`src/rtl/jk_cmd_seq.sv`:
```
// jk_cmd_seq: buffers {j,k} commands in a small FIFO and replays each one to a JK flip-flop with a one-cycle update strobe.
// Latency: a push into an empty FIFO at edge N shows on j/k after N+1, ff_en is high in cycle N+TICK_DIV, and issued updates at N+TICK_DIV+2.
// Backpressure: cmd_ready = !full, derived from the registered level, so it stays low in a full cycle even if a pop happens then.
// Optional build macro JK_SEQ_CHECK_EN adds a JK reference model that checks q_in after every update (sticky mismatch flag).

module jk_cmd_seq #(
    parameter int DEPTH    = 4,   // power of two, 2..16
    parameter int TICK_DIV = 4    // cycles j/k are held before the strobe, 1..255
) (
    input  logic                     clk,
    input  logic                     rst_n,
    input  logic                     cmd_valid,
    input  logic [1:0]               cmd,
    output logic                     cmd_ready,
    output logic                     j,
    output logic                     k,
    output logic                     ff_en,
    input  logic                     q_in,
    output logic                     busy,
    output logic [$clog2(DEPTH):0]   level,
    output logic [7:0]               issued,
    output logic                     mismatch
);

    localparam int AW = $clog2(DEPTH);
    localparam int LW = AW + 1;

    // Count value on which the strobe fires and DRIVE hands over to SAMPLE.
    localparam logic [7:0]    CNT_LAST = 8'(TICK_DIV - 1);
    localparam logic [LW-1:0] LVL_FULL = LW'(DEPTH);

    // JK command encodings ({j,k}).
    localparam logic [1:0] CMD_HOLD   = 2'b00;
    localparam logic [1:0] CMD_RESET  = 2'b01;
    localparam logic [1:0] CMD_SET    = 2'b10;
    localparam logic [1:0] CMD_TOGGLE = 2'b11;

    typedef enum logic [1:0] {
        S_IDLE   = 2'd0,
        S_DRIVE  = 2'd1,
        S_SAMPLE = 2'd2
    } state_t;

    // ------------------------------------------------------------------
    // FIFO storage and pointers
    // ------------------------------------------------------------------
    logic [1:0]    mem_q [DEPTH];
    logic [1:0]    mem_d [DEPTH];
    logic [AW-1:0] wr_ptr_q, wr_ptr_d;
    logic [AW-1:0] rd_ptr_q, rd_ptr_d;
    logic [LW-1:0] level_q, level_d;

    logic full;
    logic empty;
    logic push;
    logic pop;

    // ------------------------------------------------------------------
    // Sequencer state
    // ------------------------------------------------------------------
    state_t     state_q, state_d;
    logic [7:0] cnt_q, cnt_d;
    logic [1:0] jk_q, jk_d;
    logic [7:0] issued_q, issued_d;

    assign full  = (level_q == LVL_FULL);
    assign empty = (level_q == '0);

    // A pop never relieves a full cycle: acceptance only looks at the registered level.
    assign push = cmd_valid && !full;

    // Next-state for the FIFO: write at the tail, advance pointers, track occupancy.
    always_comb begin
        mem_d    = mem_q;
        wr_ptr_d = wr_ptr_q;
        rd_ptr_d = rd_ptr_q;
        level_d  = level_q;

        if (push) begin
            mem_d[wr_ptr_q] = cmd;
            wr_ptr_d        = wr_ptr_q + AW'(1);
        end
        if (pop) begin
            rd_ptr_d = rd_ptr_q + AW'(1);
        end
        level_d = level_q + LW'(push) - LW'(pop);
    end

    // FIFO registers; reset discards any queued commands.
    always_ff @(posedge clk or negedge rst_n) begin
        if (!rst_n) begin
            for (int i = 0; i < DEPTH; i++) begin
                mem_q[i] <= CMD_HOLD;
            end
            wr_ptr_q <= '0;
            rd_ptr_q <= '0;
            level_q  <= '0;
        end else begin
            mem_q    <= mem_d;
            wr_ptr_q <= wr_ptr_d;
            rd_ptr_q <= rd_ptr_d;
            level_q  <= level_d;
        end
    end

    // Strobe is decoded straight from registered state so reset kills it at once.
    assign ff_en = (state_q == S_DRIVE) && (cnt_q == CNT_LAST);

    // Sequencer next-state: pop into DRIVE, count to the strobe, one SAMPLE cycle, chain or idle.
    always_comb begin
        state_d  = state_q;
        cnt_d    = cnt_q;
        jk_d     = jk_q;
        issued_d = issued_q;
        pop      = 1'b0;

        case (state_q)
            S_IDLE: begin
                if (!empty) begin
                    pop     = 1'b1;
                    jk_d    = mem_q[rd_ptr_q];
                    cnt_d   = '0;
                    state_d = S_DRIVE;
                end
            end

            S_DRIVE: begin
                if (cnt_q == CNT_LAST) begin
                    state_d = S_SAMPLE;
                end else begin
                    cnt_d = cnt_q + 8'd1;
                end
            end

            S_SAMPLE: begin
                issued_d = issued_q + 8'd1;
                if (!empty) begin
                    // Chain straight into the next command so there is no idle gap.
                    pop     = 1'b1;
                    jk_d    = mem_q[rd_ptr_q];
                    cnt_d   = '0;
                    state_d = S_DRIVE;
                end else begin
                    jk_d    = CMD_HOLD;
                    state_d = S_IDLE;
                end
            end

            default: begin
                jk_d    = CMD_HOLD;
                state_d = S_IDLE;
            end
        endcase
    end

    // Sequencer registers.
    always_ff @(posedge clk or negedge rst_n) begin
        if (!rst_n) begin
            state_q  <= S_IDLE;
            cnt_q    <= '0;
            jk_q     <= CMD_HOLD;
            issued_q <= '0;
        end else begin
            state_q  <= state_d;
            cnt_q    <= cnt_d;
            jk_q     <= jk_d;
            issued_q <= issued_d;
        end
    end

    // ------------------------------------------------------------------
    // Optional JK reference model and q_in compare
    // ------------------------------------------------------------------
`ifdef JK_SEQ_CHECK_EN
    logic exp_q, exp_d;
    logic synced_q, synced_d;
    logic mismatch_q, mismatch_d;

    // Track the flip-flop's expected value on each strobe; compare in SAMPLE once synced.
    always_comb begin
        exp_d      = exp_q;
        synced_d   = synced_q;
        mismatch_d = mismatch_q;

        if (ff_en) begin
            case (jk_q)
                CMD_RESET:  exp_d = 1'b0;
                CMD_SET:    exp_d = 1'b1;
                CMD_TOGGLE: exp_d = ~exp_q;
                default:    exp_d = exp_q;
            endcase
            // The flip-flop itself has no reset, so its value is only known after a set or reset.
            if ((jk_q == CMD_RESET) || (jk_q == CMD_SET)) begin
                synced_d = 1'b1;
            end
        end

        if ((state_q == S_SAMPLE) && synced_q && (q_in != exp_q)) begin
            mismatch_d = 1'b1;
        end
    end

    // Model registers; mismatch is sticky until reset.
    always_ff @(posedge clk or negedge rst_n) begin
        if (!rst_n) begin
            exp_q      <= 1'b0;
            synced_q   <= 1'b0;
            mismatch_q <= 1'b0;
        end else begin
            exp_q      <= exp_d;
            synced_q   <= synced_d;
            mismatch_q <= mismatch_d;
        end
    end

    assign mismatch = mismatch_q;
`else
    // Readback is ignored when the model is not built.
    logic unused_q_in;
    assign unused_q_in = q_in;
    assign mismatch    = 1'b0;
`endif

    // ------------------------------------------------------------------
    // Outputs
    // ------------------------------------------------------------------
    assign cmd_ready = !full;
    assign j         = jk_q[1];
    assign k         = jk_q[0];
    assign busy      = (state_q != S_IDLE) || !empty;
    assign level     = level_q;
    assign issued    = issued_q;

endmodule

```
`config.mk`:
```
export PLATFORM = ihp-sg13g2
export DESIGN_NAME = jk_cmd_seq
export DESIGN_NICKNAME = d
export VERILOG_FILES = /design/src/rtl/jk_cmd_seq.sv
export SDC_FILE = /design/constraint.sdc
export NUM_CORES = 1
export LEC_CHECK = 0
export BUFFER_PORTS_ARGS = -buffer_cell sg13g2_buf_4
export CAP_MARGIN = 20
export CORE_AREA = 24 24 103 106
export DETAILED_ROUTE_END_ITERATION = 8
export DIE_AREA = 0 0 127 130
export GPL_ROUTABILITY_DRIVEN = 0
export PLACE_DENSITY = 0.74
export SLEW_MARGIN = 25
export SYNTH_ARGS = -nofsm -noshare
export SYNTH_HDL_FRONTEND = slang
export SYNTH_SLANG_ARGS = --single-unit
```
`constraint.sdc`:
```
create_clock -name clk -period 1.25 [get_ports clk]
set_clock_uncertainty 0.15 [all_clocks]
set_input_delay 0.125 -clock clk [delete_from_list [all_inputs] [get_ports clk]]
set_output_delay 0.125 -clock clk [all_outputs]
set_load 0.1 [all_outputs]
```
==> metrics.md, run 1 <==
| Metric | Value |
|---|---|
| Sum Neg Setup Slack | -9.204 ps |
| Final Max Tran Viols | 0 |
| Routed wl Metal4 | about 70 um |
| Routed WL per cell | around 24 um |
| Critical path class | flop to output port |
| WHS | ~140 ps |
| CTS max path bufs | 2 |
| CTS tree | built |
| First-pass GRT wire length | about 8 mm |
| WL Metal3 | slightly below 2 mm |
| Syn_nets | about 160 |
| Clk sink count | 35 |
| Cell Count, Final, Fillers Out | roughly 210 |
| Number of global-route vias before repair | roughly 1200 |
| Core Box Area | between 6000 and 7000 um2 |
| Largest net degree at the start of global routing | 9 |
| Row Count | 21 |
| Vias/cell | just under 6 |
| Peak supply drop | 5928 uV |
| Tap cells | 0 |
| Vias | around 1200 |
| Final Cycle Share | 1.007 |
| Syn Area/Cell | about 20 um2 |
| Seq/Total Area, Yosys | 0.5686 |
| Worst setup margin | -9.204 ps |
| Req. time, crit path | 980 ps |
| N_diodes | 0 |
| Root Driver | buf_4 |
| Switching pwr | 1.456 mW |
| Unrepaired setup endpoints after global routing | true |
| Die height | between 100 and 150 um |
| Main flop type after synthesis | dfrbpq_1 |
| Slew margin rel. | 0.9053 |
| Worst-path clk slew | approximately 40 ps |
| DR pass1 iterations | 4 |
| Count leader, synth | dfrbpq_1 |
| Die area | ~17000 um2 |
| Initial antenna violation count | 0 |
| Synth unique cells | 32 |
| Pre-CTS WS | between 80 and 90 ps |
| DPL Wire Length | between 3 and 4 mm |
| Max-fanout violation count | 0 |
| Placed cell area | 3366 um2 |
| H-Tree Depth | 3 |
| Status | finished, violations left |
| Placed Cells | roughly 180 |
| Cell internal pwr | ~3.0 mW |
| Post-route ant nets | 0 |
| Hold Path Class | flop to flop |
| Most area-consuming cells after synthesis | dfrbpq_1 (57%), mux2_1 (5.4%), xnor2_1 (4.3%), o21ai_1 (3.0%), xor2_1 (2.9%) |
| Hold Fails Final Rpt | 0 |
| I/O pins | 23 |
| Nature of the critical path startpoint | flop |
| Grt total ovfl | 0 |
| Crit-path max FO | 3 |
| Yosys reg bits | 35 |
| Share of layout cells above drive strength 1 | 0.2560 |
| Initial Utilization | 0.4826 |
| WP data arrival | approximately 980 ps |
| Comb pwr share | 0.357 |
| Fillers | 317 |
| Mapped cell area | approximately 3000 um2 |
| Worst-skew pair later-pin latency | between 200 and 250 ps |
| Die X | between 100 and 150 um |
| Ys Warns | 1 |
| Fmax | about 800 MHz |
| Top cells by count, synth | dfrbpq_1 (35), nand2_1 (10), o21ai_1 (10) |
| Failing checks | negative setup slack |
| WL Metal2 | 2.915 mm |
| CP endpoint kind | output port |
| Clock share of power | 0.126 |
| Power per cell area | 1200 nW/um2 |
| Max_cap viols | 0 |
| Share of the synthesized area in the top cell type | 0.5686 |
| Post-Syn Instances | about 150 |
| Total track usage | 0.04269 |
| Worst slew pin tran | around 240 ps |
| Switching portion of total power | 0.3272 |
| Synth area leader | dfrbpq_1 |
| Final Util | 0.5935 |
| Routed Wire Length | 4.919 mm |
| Setup-failing EPs final | 1 |
| P_leak | 183.6 nW |
| Synthesis-to-layout area growth | 22.98% |
| Final #Nets | ~210 |
| Total power | ~4.5 mW |
| CTS Buf Count | 9 |
| Residual DRC | 0 |
| First-iteration detailed-routing DRC count | 54 |
| Crit path time final | around 1300 ps |
| Final instance area | roughly 3700 um2 |
| Buffers added on ports | 20 |
| Sequential power share | 0.518 |
[metal layers]
| metal | GRT usage | up-vias | part of all wire |
|---|---|---|---|
| Metal2 | 0.1147 | 549 | 0.59 |
| Metal4 | 0 | 0 | 0.014 |
| Metal5 | 0 | - | 0 |
| Metal3 | 0.06144 | 23 | 0.39 |
| Metal1 | - | 659 | - |
[critical path: stages (launching register included)]
cell and delay (ps):
dfrbpq_2 200, or2_1 130, nor4_2 160, nor2b_2 160
buf_8 120
[cell type report]
cell class / instances / area, um2 / share of cell area
inverter: 4 / 21.77 / 0.005871
timing repair buffer: 45 / 518.9 / 0.1399
clock buffer: 11 / 145.2 / 0.03914
clock inverter: 5 / 27.22 / 0.007339
sequential: 35 / 1735 / 0.4677
tie: 1 / 7.258 / 0.001957
multi-input combinational: 106 / 1254 / 0.3381
[registers in the layout (all words and copies together), names as in the netlist]
signal	count
cnt_q	8
issued	8
mem_q	8
level	3
jk_q	2
rd_ptr_q	2
state_q	2
wr_ptr_q	2
[cell usage in the layout (no fill, tap or decap), types with 7 or more instances in the layout]
| cell type | count |
|---|---|
| inv_1 | 9 |
| o21ai_1 | 10 |
| dfrbpq_1 | 24 |
| xnor2_1 | 9 |
| a21oi_1 | 7 |
| buf_4 | 28 |
| nand2_1 | 8 |
| mux2_1 | 9 |
| nor2_1 | 7 |
| dfrbpq_2 | 11 |
| buf_1 | 22 |
[repair_timing]
action / in CTS / in global routing
setup buffers: 2 / 8
pin swaps: 1 / 4
endpoints found under the hold margin: 12 / 1
setup endpoints to repair: 1 / 3
hold buffers: 3 / 1
gates resized for setup: 3 / 5
[power by group through the flow]
stage                     clock, mW  combinational, mW  sequential, mW
after floorplan                   0              0.764            2.71
after global placement            0               1.50            2.30
after detailed placement          0               1.54            2.32
after CTS                     0.574               1.57            2.30
after global routing          0.625               1.70            2.35
final                         0.560               1.59            2.30
[cell families (layout without fill, tap and decap cells)]
group / count (synthesis) / after routing / synth area share
buf+inv: 7 / 65 / 0.02226
mux: 11 / 11 / 0.07942
xor+xnor: 15 / 15 / 0.07220
flops: 35 / 35 / 0.5686
simple gates: 61 / 61 / 0.1949
compound gates: 19 / 19 / 0.06017
other cells: 1 / 1 / 0.002407
[worst paths after layout]
path | cells past startpoint | startpoint | to | slack [ps]
hold reg to reg | 1 | issued[5] | issued[5] | 140
setup reg to reg | 7 | cnt_q[6] | cnt_q[0] | 20
setup / recovery | 4 | cnt_q[6] | ff_en | -9
max in group asynchronous | 3 | rst_n | issued[7] | 310
hold / removal | 1 | issued[5] | issued[5] | 140
min in group asynchronous | 2 | rst_n | mem_q[0] | 330
No activity file was read; power rests on OpenSTA's default activity.
==> run 2, diff against run 1 <==
CORE_AREA = 18 18 97 100   (was 24 24 103 106)
DIE_AREA = 0 0 115 118   (was 0 0 127 130)
==> metrics.md, run 2 (same netlist as run 1, synthesis figures left out) <==
| Metric | Value |
|---|---|
| Vias | roughly 1200 |
| Pre-CTS WS | roughly 90 ps |
| Share of layout cells above drive strength 1 | 0.2696 |
| Worst-path clk slew | about 40 ps |
| Synthesis-to-layout area growth | 22.08% |
| Final Max Tran Viols | 0 |
| Final Util | 0.5891 |
| Most frequent cells in the layout | buf_4 (28), dfrbpq_1 (23), buf_1 (19) |
| Initial antenna violation count | 0 |
| Most common cell after layout, fill and taps aside | buf_4 |
| Max_cap viols | 0 |
| Clk sink count | 35 |
| CP endpoint kind | output port |
| Core Box Area | approximately 6200 um2 |
| First-iteration detailed-routing DRC count | 52 |
| CTS Buf Count | 9 |
| Critical path class | flop to output port |
| Peak supply drop | roughly 7100 uV |
| H-Tree Depth | 3 |
| Total track usage | 0.05280 |
| Status | complete, no violations |
| Number of global-route vias before repair | between 1000 and 1500 |
| Max-fanout violation count | 0 |
| Unrepaired setup endpoints after global routing | true |
| I/O pins | 23 |
| Crit path time final | 1231 ps |
| WP data arrival | approximately 960 ps |
| Switching pwr | between 1 and 1.5 mW |
| Vias/cell | 5.966 |
| Worst-skew pair later-pin latency | 220 ps |
| Cell internal pwr | 2.995 mW |
| Placed Cells | 180 |
| Cell Count, Final, Fillers Out | 204 |
| Worst slew pin tran | roughly 230 ps |
| Clock share of power | 0.125 |
| Sequential power share | 0.518 |
| Die area | approximately 14000 um2 |
| Buffers added on ports | 20 |
| Switching portion of total power | 0.3281 |
| Row Count | 21 |
| Hold Fails Final Rpt | 0 |
| CTS tree | built |
| Grt total ovfl | 0 |
| Worst setup margin | around 19 ps |
| Comb pwr share | 0.357 |
| Power per cell area | approximately 1200 nW/um2 |
| DR pass1 iterations | 4 |
| Routed Wire Length | ~4.9 mm |
| Nature of the critical path startpoint | flop |
| Final #Nets | between 200 and 250 |
| Initial Utilization | 0.4826 |
| Routed WL per cell | about 24 um |
| Critical Path Start | cnt_q[5] |
| Setup-failing EPs final | 0 |
| P_leak | 183.5 nW |
| Tap cells | 0 |
| Largest net degree at the start of global routing | 9 |
| Fmax | between 800 and 900 MHz |
| Worst R2R Start | state_q[1] |
| Final Cycle Share | 0.9849 |
| Die X | about 120 um |
| Crit-path max FO | 4 |
| WHS | 73.10 ps |
| Hold Path Class | primary input to asynchronous set/reset pin |
| Post-route ant nets | 0 |
| Req. time, crit path | between 900 and 1000 ps |
| Die height | 118 um |
| N_diodes | 0 |
| CTS max path bufs | 2 |
| DPL Wire Length | approximately 3.5 mm |
| Residual DRC | 0 |
| Root Driver | buf_4 |
| Slew margin rel. | 0.9074 |
| First-pass GRT wire length | 7.711 mm |
run 2: final timing paths:
path	endpoint	cells after the start	slack (ps)
min in group clk	issued[7]	1	140
hold reg to reg	issued[7]	1	140
setup reg to reg	issued[5]	4	90
max in group asynchronous	issued[1]	2	700
setup / recovery	ff_en	4	20
hold / removal	mem_q[6]	2	70
run 2: repair_timing:
item / 4_1_cts / 5_1_grt
hold buffers: 2 / 1
resized for setup: 3 / 7
setup endpoints to repair: 2 / 4
pin swaps: 0 / 3
endpoints found under the hold margin: 8 / 1
setup buffers: 1 / 4
run 2: cell type report:
type	count	area [um2]
Fill cell	330	2567
Sequential cell	35	1736
Multi-Input combinational cell	106	1254
Timing Repair Buffer	42	489.9
Clock buffer	11	145.2
Clock inverter	5	27.22
Inverter	4	21.77
Tie cell	1	7.258
run 2: metal layers:
| layer | up-vias | GRT usage | routed length, um |
|---|---|---|---|
| Metal3 | 26 | 0.07916 | 2045 |
| Metal5 | - | 0 | 0 |
| Metal1 | 648 | - | - |
| Metal4 | 0 | 0.001361 | 132 |
| Metal2 | 543 | 0.1361 | 2731 |
run 2: power groups by stage:
stage	clock network [mW]	registers, mW	logic [mW]
3_3_place_gp	0	2.30	1.49
4_1_cts	0.572	2.31	1.57
3_5_place_dp	0	2.31	1.54
5_1_grt	0.617	2.35	1.71
2_1_floorplan	0	2.71	0.764
6_report	0.557	2.31	1.59
run 2: per-stage QoR:
stage	cell area, um2	setup TNS, ps	power, mW
after global placement	3387	0	3.796
after detailed placement	3387	0	3.847
after CTS	3618	-6.600	4.455
after floorplan	3041	0	3.473
final	3681	0	4.459
after global routing	3681	-36.22	4.677
run 2: worst max-delay path, cell delays in order (launching register included):
cell	delay (ps)
dfrbpq_2	200
or2_1	120
nor4_2	140
nor2b_2	160
buf_8	120
==> run 3, diff against run 2 <==
CORE_AREA = 35 35 114 117   (was 18 18 97 100)
DIE_AREA = 0 0 149 152   (was 0 0 115 118)
==> metrics.md, run 3 (same netlist as run 1, synthesis figures left out) <==
| Metric | Value |
|---|---|
| Worst hold start | cmd_valid |
| DR pass1 iterations | 4 |
| Die X | 149 um |
| Peak supply drop | 9921 uV |
| Total track usage | 0.03113 |
| Root Driver | buf_4 |
| Synthesis-to-layout area growth | 22.14% |
| Reg2Reg Depth | 4 |
| Vias | between 1000 and 1500 |
| Crit path time final | between 1000 and 1500 ps |
| CTS max path bufs | 2 |
| Final #Nets | around 210 |
| Crit-path cells | or2_1, nor4_2, nor2b_2, buf_8 |
| Grt total ovfl | 0 |
| Core Box Area | a little under 6000 um2 |
| Slew margin rel. | 0.9114 |
| H-Tree Depth | 3 |
| Most common cell after layout, fill and taps aside | buf_4 |
| Unrepaired setup endpoints after global routing | true |
| P_leak | around 170 nW |
| Worst setup margin | about 28 ps |
| Power per cell area | 1209 nW/um2 |
| WP data arrival | about 950 ps |
| CTS tree | built |
| Setup-failing EPs final | 0 |
| Reg2Reg Setup Slack | around 90 ps |
| Worst-path clk slew | roughly 40 ps |
| Max_cap viols | 0 |
| Worst path slowest cell | dfrbpq_2 |
| Nature of the critical path startpoint | flop |
| WHS | between 20 and 25 ps |
| Initial antenna violation count | 0 |
| Number of global-route vias before repair | approximately 1300 |
| Worst slew pin tran | between 200 and 250 ps |
| Hold EP | level[0] |
| Req. time, crit path | 980 ps |
| Status | complete, no violations |
| Hold Path Class | primary input to flop |
| I/O pins | 23 |
| CP endpoint kind | output port |
| CTS Buf Count | 9 |
| Total power | roughly 4.5 mW |
| Share of layout cells above drive strength 1 | 0.2476 |
| Crit-path max FO | 4 |
| Routed Wire Length | roughly 5 mm |
| Worst path max stage delay | around 200 ps |
| Row Count | 20 |
| DPL Wire Length | 3.947 mm |
| N_diodes | 0 |
| Residual DRC | 0 |
| Most frequent cells in the layout | buf_4 (28), dfrbpq_1 (24), buf_1 (23) |
| Buffers added on ports | 20 |
| Sum Neg Setup Slack | 0 ps |
| Post-route ant nets | 0 |
| Hold Fails Final Rpt | 0 |
| Die area | ~23000 um2 |
| Pre-CTS WS | roughly 110 ps |
| First-pass GRT wire length | between 7 and 8 mm |
| Final instance area | around 3700 um2 |
| Fmax | about 800 MHz |
| Die height | 152 um |
| Vias/cell | ~6 |
| Final Cycle Share | 0.9776 |
| Largest net degree at the start of global routing | 9 |
| Critical path class | flop to output port |
| Tap cells | 0 |
| Initial Utilization | 0.5067 |
| Routed WL per cell | between 20 and 25 um |
| Final Max Tran Viols | 0 |
| First-iteration detailed-routing DRC count | 52 |
| Worst R2R End | issued[5] |
| Worst-skew pair later-pin latency | 220 ps |
| Placed cell area | roughly 3400 um2 |
| Clk sink count | 35 |
| Hold Crit Depth | 3 |
| Max-fanout violation count | 0 |
| Worst R2R Start | state_q[1] |
[run 3: changes by cell type in the layout (fill, tap and decap cells not counted)]
cell      change
buf_1         +4
buf_2         -2
dfrbpq_1      +1
dfrbpq_2      -1
nor3_1        +1
nor3_2        -1
[run 3: area by class of cell]
cell class / instances / area [um2]
repair buffers: 44 / 500.8
clock inverters: 5 / 27.22
tie cells: 1 / 7.258
multi-input cells: 106 / 1246
flip-flops and latches: 35 / 1735
fillers: 284 / 2268
clock buffers: 11 / 145.2
inverters: 4 / 21.77
[run 3: stage by stage]
step                      cells  utilization
final                       206       0.6189
after global routing        206       0.6189
after CTS                   199       0.6085
after detailed placement    179       0.5680
after global placement      179       0.5680
after floorplan             149            -
[run 3: timing repair]
item,CTS,global route
resized for setup,3,3
pin swaps,2,3
setup endpoints to repair,1,2
setup buffers,1,7
hold endpoints to repair,9,0
hold buffers,3,0
[run 3: how the worst max path moves through the flow]
| stage | startpoint | to | slack (ps) | cells past startpoint |
|---|---|---|---|---|
| CTS | cnt_q[0] | ff_en | 0.8 | 4 |
| global placement | state_q[1] | issued[5] | 150 | 4 |
| detailed placement | state_q[1] | issued[5] | 110 | 4 |
| global route | cnt_q[6] | ff_en | -30 | 4 |
| floorplan | issued[1] | issued[5] | 20 | 4 |
| finish | cnt_q[6] | ff_en | 30 | 4 |
[run 3: worst max-delay path, delay by kind of cell (launching register included)]
kind | cells | cell delay [ps]
DFF | 1 | 200
buffers and inverters | 1 | 120
and+or+nand+nor | 3 | 420
[run 3: layer usage]
layer	global-route usage	vias to the layer above	wire length (um)	part of all wire
Metal5	0	-	0	0
Metal4	0	0	93	0.018
Metal3	0.04862	29	2085	0.41
Metal2	0.07853	539	2877	0.57
Metal1	-	657	-	-
[run 3: power by group]
group / total (mW) / switching (mW) / internal [mW]
clock network: 0.562 / 0.268 / 0.294
registers: 2.31 / 0.232 / 2.08
logic: 1.58 / 0.957 / 0.627
